Note: the PDK is modified. The flow below ran on IHP SG13G2 with a modified .lib file, in which the cells' delays, pin capacitances and power were randomly rescaled. The results are therefore not those of the original IHP SG13G2. The other PDK files (.lef, .gds, wire RC) are unchanged.

### src/rtl/byte_bank_pkg.sv
// Shared definitions for the byte bank controller and its storage bank.
package byte_bank_pkg;

  typedef enum logic [2:0] {
    ST_IDLE  = 3'd0,
    ST_SETUP = 3'd1,
    ST_STORE = 3'd2,
    ST_HOLD  = 3'd3,
    ST_RD    = 3'd4,
    ST_ACK   = 3'd5
  } state_t;

  localparam logic REQ_A = 1'b0;
  localparam logic REQ_B = 1'b1;

  localparam int DEF_NSLOTS = 4;
  localparam int DEF_ADDR_W = 2;

endpackage

### src/rtl/byte_bank_ctrl.sv
// Two-requester sequencer for a latch-based byte bank.
//
// state    | meaning
// ---------+----------------------------------------------------------
// IDLE     | wait for a request, arbitrate, latch the granted fields
// SETUP    | write data on the bus, no strobe (data setup)
// STORE    | strobe of the addressed slot high for one cycle
// HOLD     | strobe low, data still held (data hold)
// RD       | capture the addressed slot into the requester's rdata
// ACK      | ack pulse visible, update round-robin pointer
module byte_bank_ctrl
  import byte_bank_pkg::*;
#(
  parameter int NSLOTS = DEF_NSLOTS,
  parameter int ADDR_W = DEF_ADDR_W
) (
  input  logic                clk,
  input  logic                reset,
  input  logic                a_req,
  input  logic                a_we,
  input  logic [ADDR_W-1:0]   a_addr,
  input  logic [7:0]          a_wdata,
  output logic                a_ack,
  output logic [7:0]          a_rdata,
  input  logic                b_req,
  input  logic                b_we,
  input  logic [ADDR_W-1:0]   b_addr,
  input  logic [7:0]          b_wdata,
  output logic                b_ack,
  output logic [7:0]          b_rdata,
  output logic [7:0]          slot_data,
  output logic [NSLOTS-1:0]   slot_store,
  input  logic [8*NSLOTS-1:0] slot_q,
  output logic                busy
);

  state_t              state;
  logic                gnt;
  logic                last_grant;
  logic [ADDR_W-1:0]   l_addr;
  logic                pick;
  logic [NSLOTS-1:0]   store_vec;
  logic [7:0]          rd_byte;

  // Round-robin pick: B wins only when A is idle or A was served last.
  always_comb begin
    pick = REQ_A;
    if (b_req && (!a_req || last_grant == REQ_A)) pick = REQ_B;
  end

  // Address decode; an out-of-range address selects no slot and reads 0x00.
  always_comb begin
    store_vec = '0;
    rd_byte   = 8'h00;
    for (int i = 0; i < NSLOTS; i++) begin
      if (int'(l_addr) == i) begin
        store_vec[i] = 1'b1;
        rd_byte      = slot_q[8*i +: 8];
      end
    end
  end

  // Sequencer with registered outputs; slot_data is loaded only on IDLE->SETUP.
  always_ff @(posedge clk) begin
    if (reset) begin
      state      <= ST_IDLE;
      gnt        <= REQ_A;
      last_grant <= REQ_B;
      l_addr     <= '0;
      a_ack      <= 1'b0;
      b_ack      <= 1'b0;
      a_rdata    <= 8'h00;
      b_rdata    <= 8'h00;
      slot_data  <= 8'h00;
      slot_store <= '0;
      busy       <= 1'b0;
    end else begin
      a_ack      <= 1'b0;
      b_ack      <= 1'b0;
      slot_store <= '0;
      unique case (state)
        ST_IDLE: begin
          if (a_req || b_req) begin
            gnt  <= pick;
            busy <= 1'b1;
            if (pick == REQ_A) begin
              l_addr <= a_addr;
              if (a_we) begin
                slot_data <= a_wdata;
                state     <= ST_SETUP;
              end else begin
                state <= ST_RD;
              end
            end else begin
              l_addr <= b_addr;
              if (b_we) begin
                slot_data <= b_wdata;
                state     <= ST_SETUP;
              end else begin
                state <= ST_RD;
              end
            end
          end
        end
        ST_SETUP: begin
          slot_store <= store_vec;
          state      <= ST_STORE;
        end
        ST_STORE: begin
          state <= ST_HOLD;
        end
        ST_HOLD: begin
          a_ack <= (gnt == REQ_A);
          b_ack <= (gnt == REQ_B);
          state <= ST_ACK;
        end
        ST_RD: begin
          if (gnt == REQ_A) a_rdata <= rd_byte;
          else              b_rdata <= rd_byte;
          a_ack <= (gnt == REQ_A);
          b_ack <= (gnt == REQ_B);
          state <= ST_ACK;
        end
        ST_ACK: begin
          last_grant <= gnt;
          busy       <= 1'b0;
          state      <= ST_IDLE;
        end
        default: begin
          state <= ST_IDLE;
          busy  <= 1'b0;
        end
      endcase
    end
  end

endmodule

### config.mk
export PLATFORM = ihp-sg13g2
export DESIGN_NAME = byte_bank_ctrl
export DESIGN_NICKNAME = d
export VERILOG_FILES = /design/src/rtl/byte_bank_pkg.sv /design/src/rtl/byte_bank_ctrl.sv
export SDC_FILE = /design/constraint.sdc
export NUM_CORES = 1
export LEC_CHECK = 0
export BUFFER_PORTS_ARGS = -buffer_cell sg13g2_buf_2
export CORE_UTILIZATION = 50
export CTS_CLUSTER_DIAMETER = 120
export DETAILED_ROUTE_END_ITERATION = 7
export LIB_FILES = /design/modified/sg13g2_stdcell_typ_1p20V_25C.lib
export PLACE_DENSITY = 0.82
export SLEW_MARGIN = 20
export SYNTH_ARGS = -nofsm -noshare
export SYNTH_HDL_FRONTEND = slang
export SYNTH_SLANG_ARGS = --single-unit
### constraint.sdc
create_clock -name clk -period 1.4 [get_ports clk]
set_clock_uncertainty 0.2 [all_clocks]
set_input_delay 0.28 -clock clk [delete_from_list [all_inputs] [get_ports clk]]
set_output_delay 0.28 -clock clk [all_outputs]
set_load 0.005 [all_outputs]
### ihp-sg13g2_excerpts/config.mk
# From ihp-sg13g2/config.mk (excerpt)
# A value set with ?= is a default, which the design's own settings replace.
export DONT_USE_CELLS += \
sg13g2_lgcp_1 \
sg13g2_sighold \
sg13g2_slgcp_1 \
sg13g2_dfrbp_2
export IO_PLACER_V ?= Metal2
export IO_PLACER_H ?= Metal3
export MIN_ROUTING_LAYER    ?= Metal2
export MAX_ROUTING_LAYER    ?= Metal5
### ihp-sg13g2_excerpts/tech.lef
# From ihp-sg13g2/lef/sg13g2_tech.lef (excerpt)
LAYER Metal2
  TYPE ROUTING ;
  DIRECTION VERTICAL ;
  PITCH 0.48 ;
  WIDTH 0.20 ;
END Metal2
LAYER Metal3
  TYPE ROUTING ;
  DIRECTION HORIZONTAL ;
  PITCH 0.42 ;
  WIDTH 0.20 ;
END Metal3
LAYER Metal4
  TYPE ROUTING ;
  DIRECTION VERTICAL ;
  PITCH 0.48 ;
  WIDTH 0.20 ;
END Metal4
LAYER Metal5
  TYPE ROUTING ;
  DIRECTION HORIZONTAL ;
  PITCH 0.42 ;
  WIDTH 0.20 ;
END Metal5
# From ihp-sg13g2/lef/sg13g2_stdcell.lef (excerpt)
SITE CoreSite
  CLASS CORE ;
  SIZE 0.48 BY 3.78 ;
END CoreSite
### ihp-sg13g2_excerpts/setRC.tcl
# From ihp-sg13g2/setRC.tcl (excerpt)
# Resistance in kohm and capacitance in pF, per um of wire. Final timing uses extracted values instead.
set_layer_rc -layer Metal2 -resistance 2.53519E-03 -capacitance 1.69121E-04
set_layer_rc -layer Metal3 -resistance 1.54329E-03 -capacitance 1.82832E-04
set_layer_rc -layer Metal4 -resistance 6.31424E-04 -capacitance 1.66454E-04
set_layer_rc -layer Metal5 -resistance 6.84051E-04 -capacitance 8.57431E-05
set_wire_rc -signal -resistance 2.07259E-03 -capacitance 1.73072E-04
set_wire_rc -clock -resistance 2.48603E-03 -capacitance 1.44812E-04
### ihp-sg13g2_excerpts/modified/cells.lib
/* Modified .lib (not the original IHP SG13G2 values) */
/* Excerpt of the modified library that the flow read. It holds, for a selection of cell families,
   the type with the most total area after synthesis (run 1). Some cells of the worst setup path
   after layout (run 1) are included. Delay tables are given for some arcs of that path, cut to the
   rows and columns near its slews and loads. Of an arc's conditions, only those that set its delay
   on the path are kept. Further tables are examples, with their first few index points only.
   Everything else is left out. */
/* /design/modified/sg13g2_stdcell_typ_1p20V_25C.lib (modified) */
library (sg13g2_stdcell_typ_1p20V_25C) {
  delay_model : table_lookup;
  capacitive_load_unit (1,pf);
  leakage_power_unit : "1pW";
  time_unit : "1ns";
  voltage_unit : "1V";
  nom_voltage : 1.2;
  power_lut_template (POWER_7x7ds1) {
    variable_1 : input_transition_time;
    variable_2 : total_output_net_capacitance;
  }
  lu_table_template (TIMING_DELAY_7x7ds1) {
    variable_1 : input_net_transition;
    variable_2 : total_output_net_capacitance;
  }
  power_lut_template (passive_POWER_7x1ds1) {
    variable_1 : input_transition_time;
  }
  cell (sg13g2_a21oi_1) {
    area : 9.072;
    cell_leakage_power : 170.571;
    pin (Y) {
      direction : "output";
      function : "!((A1*A2)+B1)";
    }
    pin (A1) {
      direction : "input";
      capacitance : 0.00322489;
    }
    pin (A2) {
      direction : "input";
      capacitance : 0.00326295;
    }
    pin (B1) {
      direction : "input";
      capacitance : 0.00307977;
    }
  }
  cell (sg13g2_a221oi_1) {
    area : 14.5152;
    pin (Y) {
      direction : "output";
      function : "!((A1*A2)+(B1*B2)+C1)";
      timing () {
        related_pin : "C1";
        timing_sense : negative_unate;
        timing_type : combinational;
        when : "(!A1 * !A2 * B1 * !B2)";
        cell_rise (TIMING_DELAY_7x7ds1) {
          index_1 ("0.0186, 0.0966, 0.174");
          index_2 ("0.001, 0.0234");
          values ( \
            "0.0590103, 0.221048", \
            "0.0865564, 0.252375", \
            "0.106013, 0.28348" \
          );
        }
      }
    }
    pin (A1) {
      direction : "input";
      capacitance : 0.00317421;
    }
    pin (A2) {
      direction : "input";
      capacitance : 0.00321264;
    }
    pin (B1) {
      direction : "input";
      capacitance : 0.00312925;
    }
    pin (B2) {
      direction : "input";
      capacitance : 0.00323203;
    }
    pin (C1) {
      direction : "input";
      capacitance : 0.00305581;
    }
  }
  cell (sg13g2_and3_1) {
    area : 12.7008;
    cell_leakage_power : 167.195;
    pin (X) {
      direction : "output";
      function : "(A*B*C)";
      timing () {
        related_pin : "A";
        timing_sense : positive_unate;
        timing_type : combinational;
        cell_rise (TIMING_DELAY_7x7ds1) {
          index_1 ("0.0186, 0.0966, 0.174");
          index_2 ("0.001, 0.0234, 0.039");
          values ( \
            "0.0665263, 0.122476, 0.155009", \
            "0.090058, 0.146385, 0.179131", \
            "0.107188, 0.164651, 0.197413" \
          );
        }
      }
    }
    pin (A) {
      direction : "input";
      capacitance : 0.00299215;
    }
    pin (B) {
      direction : "input";
      capacitance : 0.002967;
    }
    pin (C) {
      direction : "input";
      capacitance : 0.00297653;
    }
  }
  cell (sg13g2_buf_1) {
    area : 7.2576;
    cell_leakage_power : 95.9758;
    pin (X) {
      direction : "output";
      function : "A";
    }
    pin (A) {
      direction : "input";
      capacitance : 0.00251236;
    }
  }
  cell (sg13g2_buf_2) {
    area : 9.072;
    pin (X) {
      direction : "output";
      function : "A";
      timing () {
        related_pin : "A";
        timing_sense : positive_unate;
        timing_type : combinational;
        cell_fall (TIMING_DELAY_7x7ds1) {
          index_1 ("0.0186, 0.0966, 0.174");
          index_2 ("0.001, 0.0468");
          values ( \
            "0.0824144, 0.165467", \
            "0.131394, 0.216201", \
            "0.163596, 0.250974" \
          );
        }
      }
    }
    pin (A) {
      direction : "input";
      capacitance : 0.00290738;
    }
  }
  cell (sg13g2_buf_8) {
    area : 23.5872;
    pin (X) {
      direction : "output";
      function : "A";
      timing () {
        related_pin : "A";
        timing_sense : positive_unate;
        timing_type : combinational;
        cell_fall (TIMING_DELAY_7x7ds1) {
          index_1 ("0.0186, 0.0966");
          index_2 ("0.001, 0.1872");
          values ( \
            "0.0851051, 0.173588", \
            "0.135267, 0.225384" \
          );
        }
      }
    }
    pin (A) {
      direction : "input";
      capacitance : 0.00950802;
    }
  }
  cell (sg13g2_dfrbpq_1) {
    area : 48.9888;
    cell_leakage_power : 556.462;
    pin (Q) {
      direction : "output";
      function : "IQ";
      timing () {
        related_pin : "CLK";
        timing_sense : non_unate;
        timing_type : rising_edge;
        cell_rise (TIMING_DELAY_7x7ds1) {
          index_1 ("0.0186, 0.0966, 0.174");
          index_2 ("0.001, 0.0234, 0.039");
          values ( \
            "0.123486, 0.175029, 0.209249", \
            "0.153168, 0.205165, 0.239476", \
            "0.173446, 0.225348, 0.25965" \
          );
        }
      }
    }
    pin (CLK) {
      direction : "input";
      capacitance : 0.00288047;
      internal_power () {
        rise_power (passive_POWER_7x1ds1) {
          index_1 ("0.0186, 0.0966, 0.174");
          values ( \
            "0.0112677, 0.0108737, 0.0109006" \
          );
        }
      }
    }
    pin (D) {
      direction : "input";
      capacitance : 0.0014764;
    }
    pin (RESET_B) {
      direction : "input";
      capacitance : 0.00529013;
    }
    ff (IQ,IQN) {
      clear : "RESET_B'";
      clocked_on : "CLK";
      next_state : "D";
    }
  }
  cell (sg13g2_dlygate4sd3_1) {
    area : 16.3296;
    pin (X) {
      direction : "output";
      function : "A";
      timing () {
        related_pin : "A";
        timing_sense : positive_unate;
        timing_type : combinational;
        cell_fall (TIMING_DELAY_7x7ds1) {
          index_1 ("0.0186, 0.0966, 0.174");
          index_2 ("0.001, 0.0234, 0.039");
          values ( \
            "0.484556, 0.59002, 0.64331", \
            "0.542801, 0.648234, 0.700825", \
            "0.591594, 0.697112, 0.750489" \
          );
        }
      }
    }
    pin (A) {
      direction : "input";
      capacitance : 0.00166694;
    }
  }
  cell (sg13g2_inv_1) {
    area : 5.4432;
    cell_leakage_power : 103.325;
    pin (Y) {
      direction : "output";
      function : "!(A)";
      timing () {
        related_pin : "A";
        timing_sense : negative_unate;
        timing_type : combinational;
        cell_rise (TIMING_DELAY_7x7ds1) {
          index_1 ("0.0186, 0.0966, 0.174");
          index_2 ("0.001, 0.0234, 0.039");
          values ( \
            "0.0180969, 0.0747093, 0.112761", \
            "0.0350534, 0.112094, 0.151661", \
            "0.0435242, 0.141706, 0.185889" \
          );
        }
      }
    }
    pin (A) {
      direction : "input";
      capacitance : 0.00346961;
    }
  }
  cell (sg13g2_mux4_1) {
    area : 38.1024;
    cell_leakage_power : 739.31;
    pin (X) {
      direction : "output";
      function : "(A0*(!S0*!S1))+(A1*(S0*!S1))+(A2*(!S0*S1))+(A3*(S0*S1))";
      timing () {
        related_pin : "A0";
        timing_sense : positive_unate;
        timing_type : combinational;
        cell_rise (TIMING_DELAY_7x7ds1) {
          index_1 ("0.0186, 0.0966, 0.174");
          index_2 ("0.001, 0.0234, 0.039");
          values ( \
            "0.138868, 0.219347, 0.264763", \
            "0.17215, 0.252766, 0.298199", \
            "0.199983, 0.281556, 0.327011" \
          );
        }
      }
      internal_power () {
        related_pin : "S1";
        rise_power (POWER_7x7ds1) {
          index_1 ("0.0186, 0.0966");
          index_2 ("0.001, 0.0234");
          values ( \
            "0.00862631, 0.00897338", \
            "0.00896665, 0.00938703" \
          );
        }
      }
    }
    pin (A0) {
      direction : "input";
      capacitance : 0.00253198;
    }
    pin (A1) {
      direction : "input";
      capacitance : 0.00251136;
    }
    pin (A2) {
      direction : "input";
      capacitance : 0.00253076;
    }
    pin (A3) {
      direction : "input";
      capacitance : 0.00258696;
    }
    pin (S0) {
      direction : "input";
      capacitance : 0.00750639;
    }
    pin (S1) {
      direction : "input";
      capacitance : 0.00456643;
    }
  }
  cell (sg13g2_nand2_1) {
    area : 7.2576;
    cell_leakage_power : 73.121;
    pin (Y) {
      direction : "output";
      function : "!(A*B)";
      timing () {
        related_pin : "A";
        timing_sense : negative_unate;
        timing_type : combinational;
        cell_rise (TIMING_DELAY_7x7ds1) {
          index_1 ("0.0186, 0.0966");
          index_2 ("0.001, 0.0234, 0.039");
          values ( \
            "0.0272616, 0.104232, 0.156115", \
            "0.0524467, 0.155416, 0.209149" \
          );
        }
      }
    }
    pin (A) {
      direction : "input";
      capacitance : 0.00253962;
    }
    pin (B) {
      direction : "input";
      capacitance : 0.00262075;
    }
  }
  cell (sg13g2_nor2_1) {
    area : 7.2576;
    cell_leakage_power : 125.214;
    pin (Y) {
      direction : "output";
      function : "!(A+B)";
      timing () {
        related_pin : "A";
        timing_sense : negative_unate;
        timing_type : combinational;
        cell_rise (TIMING_DELAY_7x7ds1) {
          index_1 ("0.0186, 0.0966");
          index_2 ("0.001, 0.0234");
          values ( \
            "0.0369142, 0.152167", \
            "0.0577373, 0.179555" \
          );
        }
      }
      internal_power () {
        related_pin : "B";
        rise_power (POWER_7x7ds1) {
          index_1 ("0.0186, 0.0966");
          index_2 ("0.001, 0.0234");
          values ( \
            "0.00307025, 0.00364451", \
            "0.0029556, 0.00329636" \
          );
        }
      }
    }
    pin (A) {
      direction : "input";
      capacitance : 0.00288865;
    }
    pin (B) {
      direction : "input";
      capacitance : 0.00277311;
    }
  }
  cell (sg13g2_o21ai_1) {
    area : 9.072;
    cell_leakage_power : 121.574;
    pin (Y) {
      direction : "output";
      function : "!((A1+A2)*B1)";
      timing () {
        related_pin : "A1";
        timing_sense : negative_unate;
        timing_type : combinational;
        cell_rise (TIMING_DELAY_7x7ds1) {
          index_1 ("0.0186, 0.0966");
          index_2 ("0.001, 0.0234, 0.039");
          values ( \
            "0.0561469, 0.187847, 0.278027", \
            "0.0800926, 0.215067, 0.305484" \
          );
        }
      }
    }
    pin (A1) {
      direction : "input";
      capacitance : 0.003911;
    }
    pin (A2) {
      direction : "input";
      capacitance : 0.0038751;
    }
    pin (B1) {
      direction : "input";
      capacitance : 0.00372317;
    }
  }
  cell (sg13g2_or2_1) {
    area : 9.072;
    cell_leakage_power : 126.385;
    pin (X) {
      direction : "output";
      function : "(A+B)";
      timing () {
        related_pin : "A";
        timing_sense : positive_unate;
        timing_type : combinational;
        cell_rise (TIMING_DELAY_7x7ds1) {
          index_1 ("0.0186, 0.0966, 0.174");
          index_2 ("0.001, 0.0234, 0.039");
          values ( \
            "0.0462207, 0.10032, 0.135935", \
            "0.0766949, 0.131223, 0.166881", \
            "0.0963475, 0.151588, 0.187213" \
          );
        }
      }
    }
    pin (A) {
      direction : "input";
      capacitance : 0.00269094;
    }
    pin (B) {
      direction : "input";
      capacitance : 0.00250386;
    }
  }
  cell (sg13g2_tiehi) {
    area : 7.2576;
    cell_leakage_power : 79.5506;
    pin (L_HI) {
      direction : "output";
      function : "1";
    }
  }
  cell (sg13g2_xnor2_1) {
    area : 14.5152;
    cell_leakage_power : 255.145;
    pin (Y) {
      direction : "output";
      function : "!(A^B)";
      timing () {
        related_pin : "A";
        timing_sense : non_unate;
        timing_type : combinational;
        cell_rise (TIMING_DELAY_7x7ds1) {
          index_1 ("0.0186, 0.0966");
          index_2 ("0.001, 0.0234, 0.039");
          values ( \
            "0.0745227, 0.255389, 0.378595", \
            "0.112255, 0.299459, 0.423164" \
          );
        }
      }
    }
    pin (A) {
      direction : "input";
      capacitance : 0.00494718;
    }
    pin (B) {
      direction : "input";
      capacitance : 0.00447771;
    }
  }
}
(results with the modified .lib)
; Word level (Yosys, flattened, before mapping)
; Cells that the tools add are included.
[word_totals]
regBits = 38
in_bits = 58
out_inout_bits = 31
elab_cells = 62
[classes]
n_eq_ne = 10
n_mux = 20
n_bitwise = 5
n_reduce_logical = 16
[ops]
columns = operator, count
row1 = 8-bit two-way mux, 7
row2 = 3-bit two-way mux, 4
row3 = 3-bit one-hot mux with 4 select lines, 1
row4 = 2-bit AND reduction, 4
row5 = 3-bit by 2-bit == test with 1-bit output (second input constant), 2
row6 = 3-bit == test (second input constant), 2
row7 = 1-bit two-way mux, 6
row8 = 2-bit OR reduction, 3
row9 = 1-bit inverter, 5
row10 = 2-bit == test (second input constant), 2
row11 = 2-bit != test (second input constant), 2
row12 = 4-bit AND reduction, 1
row13 = 4-bit OR reduction, 1
row14 = 3-bit by 1-bit == test with 1-bit output (second input constant), 1
row15 = 3-bit zero test, 1
row16 = 2-bit by 1-bit == test with 1-bit output (second input constant), 1
row17 = 2-bit zero test, 1
row18 = 1-bit logical OR, 2
row19 = 2-bit two-way mux, 1
row20 = 1-bit one-hot mux with 2 select lines, 1
row21 = 2-bit nonzero test, 1
row22 = 1-bit logical AND, 1
row23 = 1-bit zero test, 1

; Logic depth before layout (Yosys ltp)
; Gate-level depths: netlist (run 1).
[logic_depth]
depth_word = 7
ltp_mapped = 5

; Least setup slack after synthesis (run 1)
; OpenSTA, ideal clock, no wires.
[synth_path]
kind = input -> register
startpoint = in a_req
endpoint = reg slot_data[6]
arrival_ns = 0.833
t_required_ns = 1.091
slack_ns = 0.258
stages = 5
n_path_buf = 1
cell_sequence = nand2_2 -> and2_1 -> buf_4 -> mux2_1 -> a221oi_1
[synth_between]
elab_chain_cells = 6
elab_cells_between_ends = 9
cone_classes = eq/ne (1) / mux (2) / reduce/logical (6)
[synth_lines]
columns = item, line
row1 = "start, declared", byte_bank_ctrl.sv:19  ; input logic a_req,
row2 = 1-bit zero test, byte_bank_ctrl.sv:48  ; if (b_req && (!a_req || last_grant == REQ_A)) pick = REQ_B;
row3 = 1-bit logical OR, byte_bank_ctrl.sv:48
row4 = 1-bit logical AND, byte_bank_ctrl.sv:48
row5 = 1-bit two-way mux, byte_bank_ctrl.sv:48
row6 = 2-bit != test (no line) or 2-bit nonzero test (tied branches), n/a
row7 = 4-bit AND reduction (no line), n/a
row8 = "end signal, assigned", byte_bank_ctrl.sv:89  ; slot_data <= a_wdata;
row9 = "end signal, assigned", byte_bank_ctrl.sv:97  ; slot_data <= b_wdata;
row10 = "end, declared", byte_bank_ctrl.sv:31  ; output logic [7:0] slot_data,
; Parallel ways exist; a longest one is shown, timed or not.
; A chain may end at the register's enable or synchronous reset.

; Worst setup path after layout (run 1)
[layout_path]
startpoint = in reset
endpoint = reg slot_data[5]
[layout_rtl]
columns = item, line
row1 = "start, declared", byte_bank_ctrl.sv:18  ; input logic reset,
; No word-level cell between the ends.

; Use of the excerpt's cells after synthesis (run 1)
[synth_cell_usage]
columns = cell_type, count, area_um2
row1 = dfrbpq_1, 38, 1861.6
row2 = mux4_1, 8, 304.8
row3 = nor2_1, 21, 152.4
row4 = a21oi_1, 16, 145.2
row5 = nand2_1, 20, 145.2
row6 = a221oi_1, 9, 130.6
row7 = inv_1, 17, 92.5
row8 = and3_1, 7, 88.9
row9 = buf_1, 5, 36.3
row10 = buf_2, 4, 36.3
row11 = o21ai_1, 3, 27.2
row12 = or2_1, 3, 27.2
row13 = buf_8, 1, 23.6
row14 = xnor2_1, 1, 14.5
row15 = tiehi, 1, 7.3
row16 = other types (14), 52, 631.3
row17 = total, 206, 3724.9

; Cell delays on the worst setup path of the routed design (run 1)
; Loads are pin plus wire capacitance. Wire resistance can move a delay away from a plain table lookup.
[layout_path_start]
kind = input -> register
port_arrival_ns = 0.2800
[layout_path_arcs]
columns = cell_type, arc, edges, input_wire_delay_ns, input_transition_ns, load_pF, arc_delay_ns, out_arrival_ns
row1 = dlygate4sd3_1, A to X, fall to fall, 0.0000, 0.0000, 0.0050, 0.4896, 0.7696
row2 = buf_2, A to X, fall to fall, 0.0000, 0.0572, 0.0347, 0.1682, 0.9378
row3 = buf_8, A to X, fall to fall, 0.0004, 0.0885, 0.0321, 0.1450, 1.0833
row4 = buf_2, A to X, fall to fall, 0.0004, 0.0392, 0.0312, 0.1501, 1.2338
row5 = a221oi_1, C1 to Y, fall to rise, 0.0005, 0.0808, 0.0039, 0.1022, 1.3364
[layout_path_end]
arrival_ns = 1.3365
t_required_ns = 1.4034
slack_ns = 0.0669

(results with the modified .lib)
==> results_dict.tcl, run 1 <==
set metrics [dict create \
    fillCellCount 359 \
    intPower_mw 2.36 \
    numCtsBuffers 9 \
    tns_ns 0 \
    status "finished clean" \
    fmax_ghz 0.750 \
    max_cap_viol_count 0 \
    r2r_start "state[1]" \
    grt_usage_pct 7.53 \
    synth_xor_area_share_pct 0.390 \
    total_power_mw 2.96 \
    dp_hpwl_mm 6.51 \
    grt_use_metal4_pct 0 \
    die_width_um 121 \
    portBuffers 88 \
    htreeDepth 3 \
    yosys.area.top_type "dfrbpq_1" \
    ys_seq_area_share_pct 50.0 \
    p_sw_mw 0.600 \
    period_minus_slack_ns 1.33 \
    synth_commonest_cells "dfrbpq_1, nor2_1, nand2_1, inv_1, a21oi_1" \
    io_pins 89 \
    synth_area_leaders "dfrbpq_1, mux4_1, mux2_1" \
    first_iter_violations 92 \
    root_buffer "buf_4" \
    synth_area_mm2 0.00372 \
    die_area_mm2 0.0147 \
    worstHoldStart "a_we" \
    worstSetupStartpoint "reset" \
    ctsResizeCount 0 \
    post-cts-setup-buffer-count 0 \
    p_leak_nw 203 \
    ys_types 29 \
    grt_max_degree 9 \
    gp_congestion 0.544 \
    synth_compound_area_share_pct 8.72 \
    holdCritPathClass "in -> reg" \
    cts_tree "built" \
    grtUsagemetal2_pct 19.7 \
    layout-drive-gt1-share_pct 32.1 \
    clk_pin_slew_ns 0.06 \
    ys.flop_type "dfrbpq_1" \
    core_mm2 0.00715 \
    initial_core_util_pct 52.1 \
    ir_drop_mv 4.37 \
    grt_pass1_vias 1916 \
    wl_per_cell_um 22.5 \
    synthDominantCellAreaShare_pct 50.0 \
    tightest_slew_ns 0.344 \
    end_kind "flop" \
    num_rows 22 \
    ctsLongestPathBuffers 2 \
    syn_area_per_cell_um2 18.1 \
    rsz0062_at_grt "no" \
    crit_type "in -> reg" \
    max-slew-margin-rel_pct 86.3 \
    setup_viol 0 \
    rrSetupSlack_ns 0.13 \
    power_density_mw_per_mm2 592 \
    die_h_um 121 \
    slew_violations 0 \
    metal3_length_mm 3.34 \
    power_frac_comb_pct 23.9 \
    synthCells 206 \
    taps 0 \
    synth_comb_area_leader "simple AND/OR/NAND/NOR gates" \
    p_clk_share_pct 17.0 \
    crit_path_max_fanout 8 \
    yosysMostFrequentCell "dfrbpq_1" \
    seq_power_share_pct 59.1 \
    area_growth_pct 34.2 \
    grt_pass1_wl_mm 12.1 \
    synthSimpleGateAreaFrac_pct 19.8 \
    insertion_delay_ns 0.32 \
    whs_path_depth 4 \
    critical_path_required_ns 1.40 \
    ys_seq_elements 38 \
    cts_num_sinks 38 \
    ant_nets 0 \
    netSwitchingFraction_pct 20.3 \
    dr_total_vias 1766 \
    metal3_usage_pct 11.4 \
    first_pass_iters 4 \
    yosysWarnings 1 \
    drt-total-wl_mm 7.78 \
    drv_fanout 0 \
    diodes 0 \
    grt.busiest_layer "Metal2" \
    num-nets-final 404 \
    gr-total-overflow 0 \
    antenna_found_initial 0 \
    hold_viol_final 0 \
    wl_metal2_mm 4.35 \
    startpoint_type "input port" \
    route.detailed.vias_per_inst 5.10 \
    wl_metal4_um 91 \
    rr_worst_depth 4 \
    synthMuxAreaShare_pct 15.1 \
    fin_crit_sh_pct 95.2 \
    drcViolationCount 0 \
    critical_path_arrival_ns 1.34 \
]
sequential cells by signal, indices dropped and copies added (netlist names):
name        count
a_rdata         8
l_addr          2
slot_store      4
slot_data       8
a_ack           1
busy            1
b_rdata         8
last_grant      1
gnt             1
state           3
b_ack           1
area by class of cell:
cell class	count	area [µm²]	share of cell area [%]
clock buffer	11	149	2.98
timing repair buffer	104	982	19.6
inverter	17	92.5	1.85
sequential	38	1860	37.2
tie	38	276	5.52
multi-input combinational	138	1640	32.8
critical path, cell delays in order:
cell and delay [ns]:
dlygate4sd3_1 0.49, buf_2 0.17, buf_8 0.15, buf_2 0.15
a221oi_1 0.10
layout by cell type, fill, tap and decap left out, types with 7 or more instances in the layout:
master    Yosys  final
inv_1        17     17
nor3_1        8      8
and3_1        7      7
nand2_1      20     20
mux4_1        8      8
nand2b_1      7      7
a221oi_1      9      9
tiehi         1     38
buf_2         4     95
mux2_1       13     13
nor2_1       21     21
buf_1         5      7
buf_4         2      9
a21oi_1      16     16
dfrbpq_1     38     38
nor2b_1       8      8
layer usage:
layer | vias to the layer above | share of wire [%]
Metal1 | 990 | -
Metal4 | 0 | 1.2
Metal3 | 17 | 43
Metal2 | 759 | 56
Metal5 | - | 0
logic make-up (layout without fill, tap and decap cells):
group | Yosys count | after routing
and+or+nand+nor | 85 | 85
DFF | 38 | 38
AOI/OAI and AO/OA | 30 | 30
buffers and inverters | 29 | 132
muxes | 22 | 22
other | 1 | 38
xor gates and xnor gates | 1 | 1
through the flow:
step	cells	hold slack (ns)	setup slack [ns]	utilization (%)	instance area, µm²
after floorplan	243	0.0207	0.258	-	3990
after global placement	334	0.0484	0.0938	67.6	4830
after CTS	346	0.0431	0.0667	70.0	5000
final	346	0.0458	0.0669	70.0	5000
after detailed placement	334	0.0508	0.0471	67.6	4830
after global routing	346	0.0344	0.0347	70.0	5000
power by group through the flow:
stage / clock network [mW] / logic [mW] / registers [mW]
finish: 0.504 / 0.707 / 1.75
floorplan: 0 / 0.502 / 1.75
CTS: 0.518 / 0.710 / 1.75
detailed placement: 0 / 0.705 / 1.77
global placement: 0 / 0.696 / 1.77
global route: 0.556 / 0.775 / 1.76
worst paths after layout:
check / to
worst min-delay path: state[0]
worst max register to register: slot_data[5]
worst max-delay path: slot_data[5]
worst min register to register: slot_data[1]
repair_timing:
action,CTS,global route
setup endpoints to repair,0,0
hold buffers,1,0
endpoints found under the hold margin,1,0
Note: power is estimated with default switching activity, not from simulation.
==> inputs of run 2 (changes only) <==
--- a/config.mk
+++ b/config.mk
@@ -11,6 +11,7 @@
 export DETAILED_ROUTE_END_ITERATION = 7
 export LIB_FILES = /design/modified/sg13g2_stdcell_typ_1p20V_25C.lib
 export PLACE_DENSITY = 0.82
+export REMOVE_ABC_BUFFERS = 1
 export SLEW_MARGIN = 20
 export SYNTH_ARGS = -nofsm -noshare
 export SYNTH_HDL_FRONTEND = slang
(results with the modified .lib)
==> results_dict.tcl, run 2 (synthesized netlist as in run 1, its figures left out) <==
set metrics [dict create \
    cp_slowest_cell "buf_1" \
    max-slew-margin-rel_pct 87.6 \
    hold_viol_final 0 \
    fmax_ghz 0.782 \
    status "finished clean" \
    drv_fanout 0 \
    crit_path_max_fanout 8 \
    dp_hpwl_mm 6.94 \
    max_cap_viol_count 0 \
    tightest_slew_ns 0.310 \
    drcViolationCount 0 \
    num-nets-final 409 \
    critical_path_required_ns 1.42 \
    gr-total-overflow 0 \
    cts_tree "built" \
    ir_drop_mv 4.95 \
    portBuffers 88 \
    grt_usage_pct 7.93 \
    route.detailed.vias_per_inst 5.13 \
    dr_total_vias 1800 \
    ant_nets 0 \
    num_rows 22 \
    startpoint_type "flop" \
    layout-drive-gt1-share_pct 30.2 \
    antenna_found_initial 0 \
    htreeDepth 3 \
    core_mm2 0.00715 \
    io_pins 89 \
    tns_ns 0 \
    final_cell_area_mm2 0.00500 \
    die_width_um 121 \
    first_iter_violations 74 \
    insertion_delay_ns 0.33 \
    numCtsBuffers 9 \
    ctsLongestPathBuffers 2 \
    initial_core_util_pct 52.1 \
    slowest_delay_ns 0.23 \
    crit_type "reg -> reg" \
    critical-path-top-delay-family "simple AND/OR/NAND/NOR gates" \
    final_cell_mix "buf_2, dfrbpq_1, tiehi" \
    hold_buffers 0 \
    gp_congestion 0.568 \
    fin_crit_sh_pct 91.4 \
    diodes 0 \
    critical_path_arrival_ns 1.30 \
    taps 0 \
    setup_viol 0 \
    die_area_mm2 0.0147 \
    end_kind "flop" \
    path_buf_inv 1 \
    wl_per_cell_um 23.4 \
    fillCellCount 356 \
    holdCritPathClass "in -> reg" \
    final_common_cell "buf_2" \
    cts_num_sinks 38 \
    period_minus_slack_ns 1.28 \
    post-cts-setup-buffer-count 0 \
    p_leak_nw 205 \
    grt_pass1_vias 1941 \
    ctsResizeCount 0 \
    clk_pin_slew_ns 0.06 \
    grt_max_degree 9 \
    reg_top3 "a_rdata: 8 flops, b_rdata: 8 flops, slot_data: 8 flops" \
    drt-total-wl_mm 8.21 \
    power_density_mw_per_mm2 593 \
    whs_ns 0.0385 \
    path_cells "nor2_2 -> nand3b_1 -> buf_1 -> mux2_1 -> nor2b_1" \
    rsz0062_at_grt "no" \
    root_buffer "buf_4" \
    grt_pass1_wl_mm 12.7 \
    place_area_mm2 0.00483 \
    die_h_um 121 \
    slew_violations 0 \
    area_growth_pct 34.1 \
    first_pass_iters 4 \
]
## run 2: cell count changes in the layout (fill, tap and decap cells not counted)
cell,change
buf_1,+10
buf_8,-2
buf_2,-3
## run 2: cell type report
cell class | instances | area [µm²] | share of cell area [%]
inverter | 17 | 92.5 | 1.85
timing repair buffer | 109 | 980 | 19.6
tie | 38 | 276 | 5.52
clock buffer | 11 | 149 | 2.98
sequential | 38 | 1860 | 37.3
multi-input combinational | 138 | 1640 | 32.8
## run 2: where the power goes
group	internal [mW]	switching [mW]
Clock	0.264	0.241
Combinational	0.418	0.278
Sequential	1.67	0.0917
## run 2: per-stage QoR
step | util, % | instances | power (mW) | setup WS [ns]
after global routing | 69.9 | 351 | 3.10 | 0.0235
final | 69.9 | 351 | 2.96 | 0.121
after floorplan | - | 231 | 2.21 | 0.123
after detailed placement | 67.6 | 339 | 2.48 | 0.0230
after CTS | 69.7 | 350 | 2.98 | 0.120
after global placement | 67.6 | 339 | 2.46 | 0.103
## run 2: layer usage
metal | GRT usage (%) | up-vias | wire, µm
Metal2 | 20.0 | 767 | 4410
Metal5 | 0 | - | 0
Metal1 | - | 1002 | -
Metal3 | 12.5 | 31 | 3660
Metal4 | 0 | 0 | 136
## run 2: worst paths after layout
path         cells after the start          from  slack [ns]            to
min reg2reg                      2  slot_data[2]        0.06  slot_data[2]
min                              4          a_we        0.04      state[0]
max reg2reg                      5      state[1]        0.12    a_rdata[2]
max                              5      state[1]        0.12    a_rdata[2]
## run 2: tightest hold or removal path, cell delays in order
cell     delay [ns]
buf_2          0.08
and3_1         0.08
nor4_1         0.04
nor2b_1        0.04
==> inputs of run 3 (changes only) <==
==> constraint.sdc (replaced) <==
create_clock -name clk -period 1.6 [get_ports clk]
set_clock_uncertainty 0.2 [all_clocks]
set_input_delay 0.32 -clock clk [delete_from_list [all_inputs] [get_ports clk]]
set_output_delay 0.32 -clock clk [all_outputs]
set_load 0.005 [all_outputs]
(results with the modified .lib)
==> results_dict.tcl, run 3 (synthesized netlist as in run 1, its figures left out) <==
set metrics [dict create \
    status "finished clean" \
    drcViolationCount 0 \
    taps 0 \
    place_area_mm2 0.00481 \
    critical_path_arrival_ns 1.45 \
    final_cell_mix "buf_2, dfrbpq_1, tiehi" \
    hold_viol_final 0 \
    antenna_found_initial 0 \
    final_cell_area_mm2 0.00497 \
    insertion_delay_ns 0.32 \
    wl_metal2_mm 4.34 \
    core_mm2 0.00715 \
    wl_per_cell_um 23.1 \
    area_growth_pct 33.5 \
    initial_core_util_pct 52.1 \
    htreeDepth 3 \
    die_width_um 121 \
    cts_tree "built" \
    power_density_mw_per_mm2 521 \
    num-nets-final 408 \
    gr-total-overflow 0 \
    max_cap_viol_count 0 \
    rsz0062_at_grt "no" \
    final_common_cell "buf_2" \
    io_pins 89 \
    end_kind "flop" \
    cts_num_sinks 38 \
    first_iter_violations 96 \
    diodes 0 \
    startpoint_type "input port" \
    root_buffer "buf_4" \
    multi_input_area_mm2 0.00164 \
    layout-drive-gt1-share_pct 29.7 \
    tns_ns 0 \
    die_h_um 121 \
    grt_pass1_vias 1975 \
    p_leak_nw 206 \
    tightest_slew_ns 0.375 \
    ctsLongestPathBuffers 2 \
    area.sequential_mm2 0.00186 \
    ir_drop_mv 3.96 \
    portBuffers 88 \
    ctsResizeCount 0 \
    reg_top3 "a_rdata: 8 flops, b_rdata: 8 flops, slot_data: 8 flops" \
    num_rows 22 \
    crit_type "in -> reg" \
    crit_path_max_fanout 8 \
    drv_fanout 0 \
    grt_pass1_wl_mm 12.5 \
    numCtsBuffers 9 \
    setup_viol 0 \
    metal3_length_mm 3.68 \
    max-slew-margin-rel_pct 85.0 \
    fmax_ghz 0.705 \
    post-cts-setup-buffer-count 0 \
    fillCellCount 359 \
    first_pass_iters 4 \
    dp_hpwl_mm 6.69 \
    grt_max_degree 9 \
    slew_violations 0 \
    period_minus_slack_ns 1.42 \
    grt_usage_pct 7.72 \
    dr_total_vias 1813 \
    die_area_mm2 0.0147 \
    drt-total-wl_mm 8.08 \
    critical_path_required_ns 1.63 \
    gp_congestion 0.585 \
    ant_nets 0 \
    wl_metal4_um 52 \
    fin_crit_sh_pct 88.7 \
    clk_pin_slew_ns 0.06 \
    route.detailed.vias_per_inst 5.18 \
    holdCritPathClass "reg -> reg" \
]
[run 3: changes by cell type in the layout (fill, tap and decap cells not counted)]
| cell | previous run | this run |
|---|---|---|
| buf_1 | 17 | 18 |
| buf_2 | 92 | 91 |
| buf_8 | 1 | 0 |
[run 3: worst paths after layout]
check                                   from      endpoint  slack, ns  cells past startpoint
worst max-delay path                   reset    b_rdata[6]       0.18                      5
worst min-delay path            slot_data[1]  slot_data[1]       0.06                      2
worst max register to register      state[1]    a_rdata[1]       0.32                      5
worst min register to register  slot_data[1]  slot_data[1]       0.06                      2
[run 3: area by class of cell]
type                            instances  share of cell area (%)
Clock buffer                           11                    2.99
Inverter                               17                    1.86
Multi-Input combinational cell        138                    33.0
Sequential cell                        38                    37.4
Tie cell                               38                    5.55
Timing Repair Buffer                  108                    19.2
[run 3: routing by layer]
layer	GRT usage, %	vias up	share of wire (%)
Metal5	0	-	0
Metal4	0	0	0.64
Metal3	12.5	16	46
Metal2	19.1	802	54
Metal1	-	995	-
[run 3: per-stage QoR]
step           cells  hold WS, ns  setup slack [ns]  util, %  power (mW)
4_1_cts          350       0.0642             0.174     69.6        2.60
3_3_place_gp     338       0.0465             0.151     67.3        2.14
3_5_place_dp     338       0.0507            0.0723     67.3        2.16
6_report         350       0.0626             0.181     69.6        2.59
5_1_grt          350       0.0731             0.141     69.6        2.70
2_1_floorplan    231       0.0206             0.323        -        1.93
[run 3: worst max-delay path: stages]
cell and delay, ns:
dlygate4sd3_1 0.48, buf_2 0.16, buf_2 0.18, buf_1 0.22
a21oi_1 0.09
[run 3: timing repair]
action	4_1_cts	5_1_grt
hold buffers	1	0
hold endpoints to repair	1	0
setup endpoints to repair	0	0
[run 3: power by group]
| group | switching (mW) | internal, mW |
|---|---|---|
| clock network | 0.218 | 0.231 |
| logic | 0.238 | 0.360 |
| registers | 0.0824 | 1.46 |
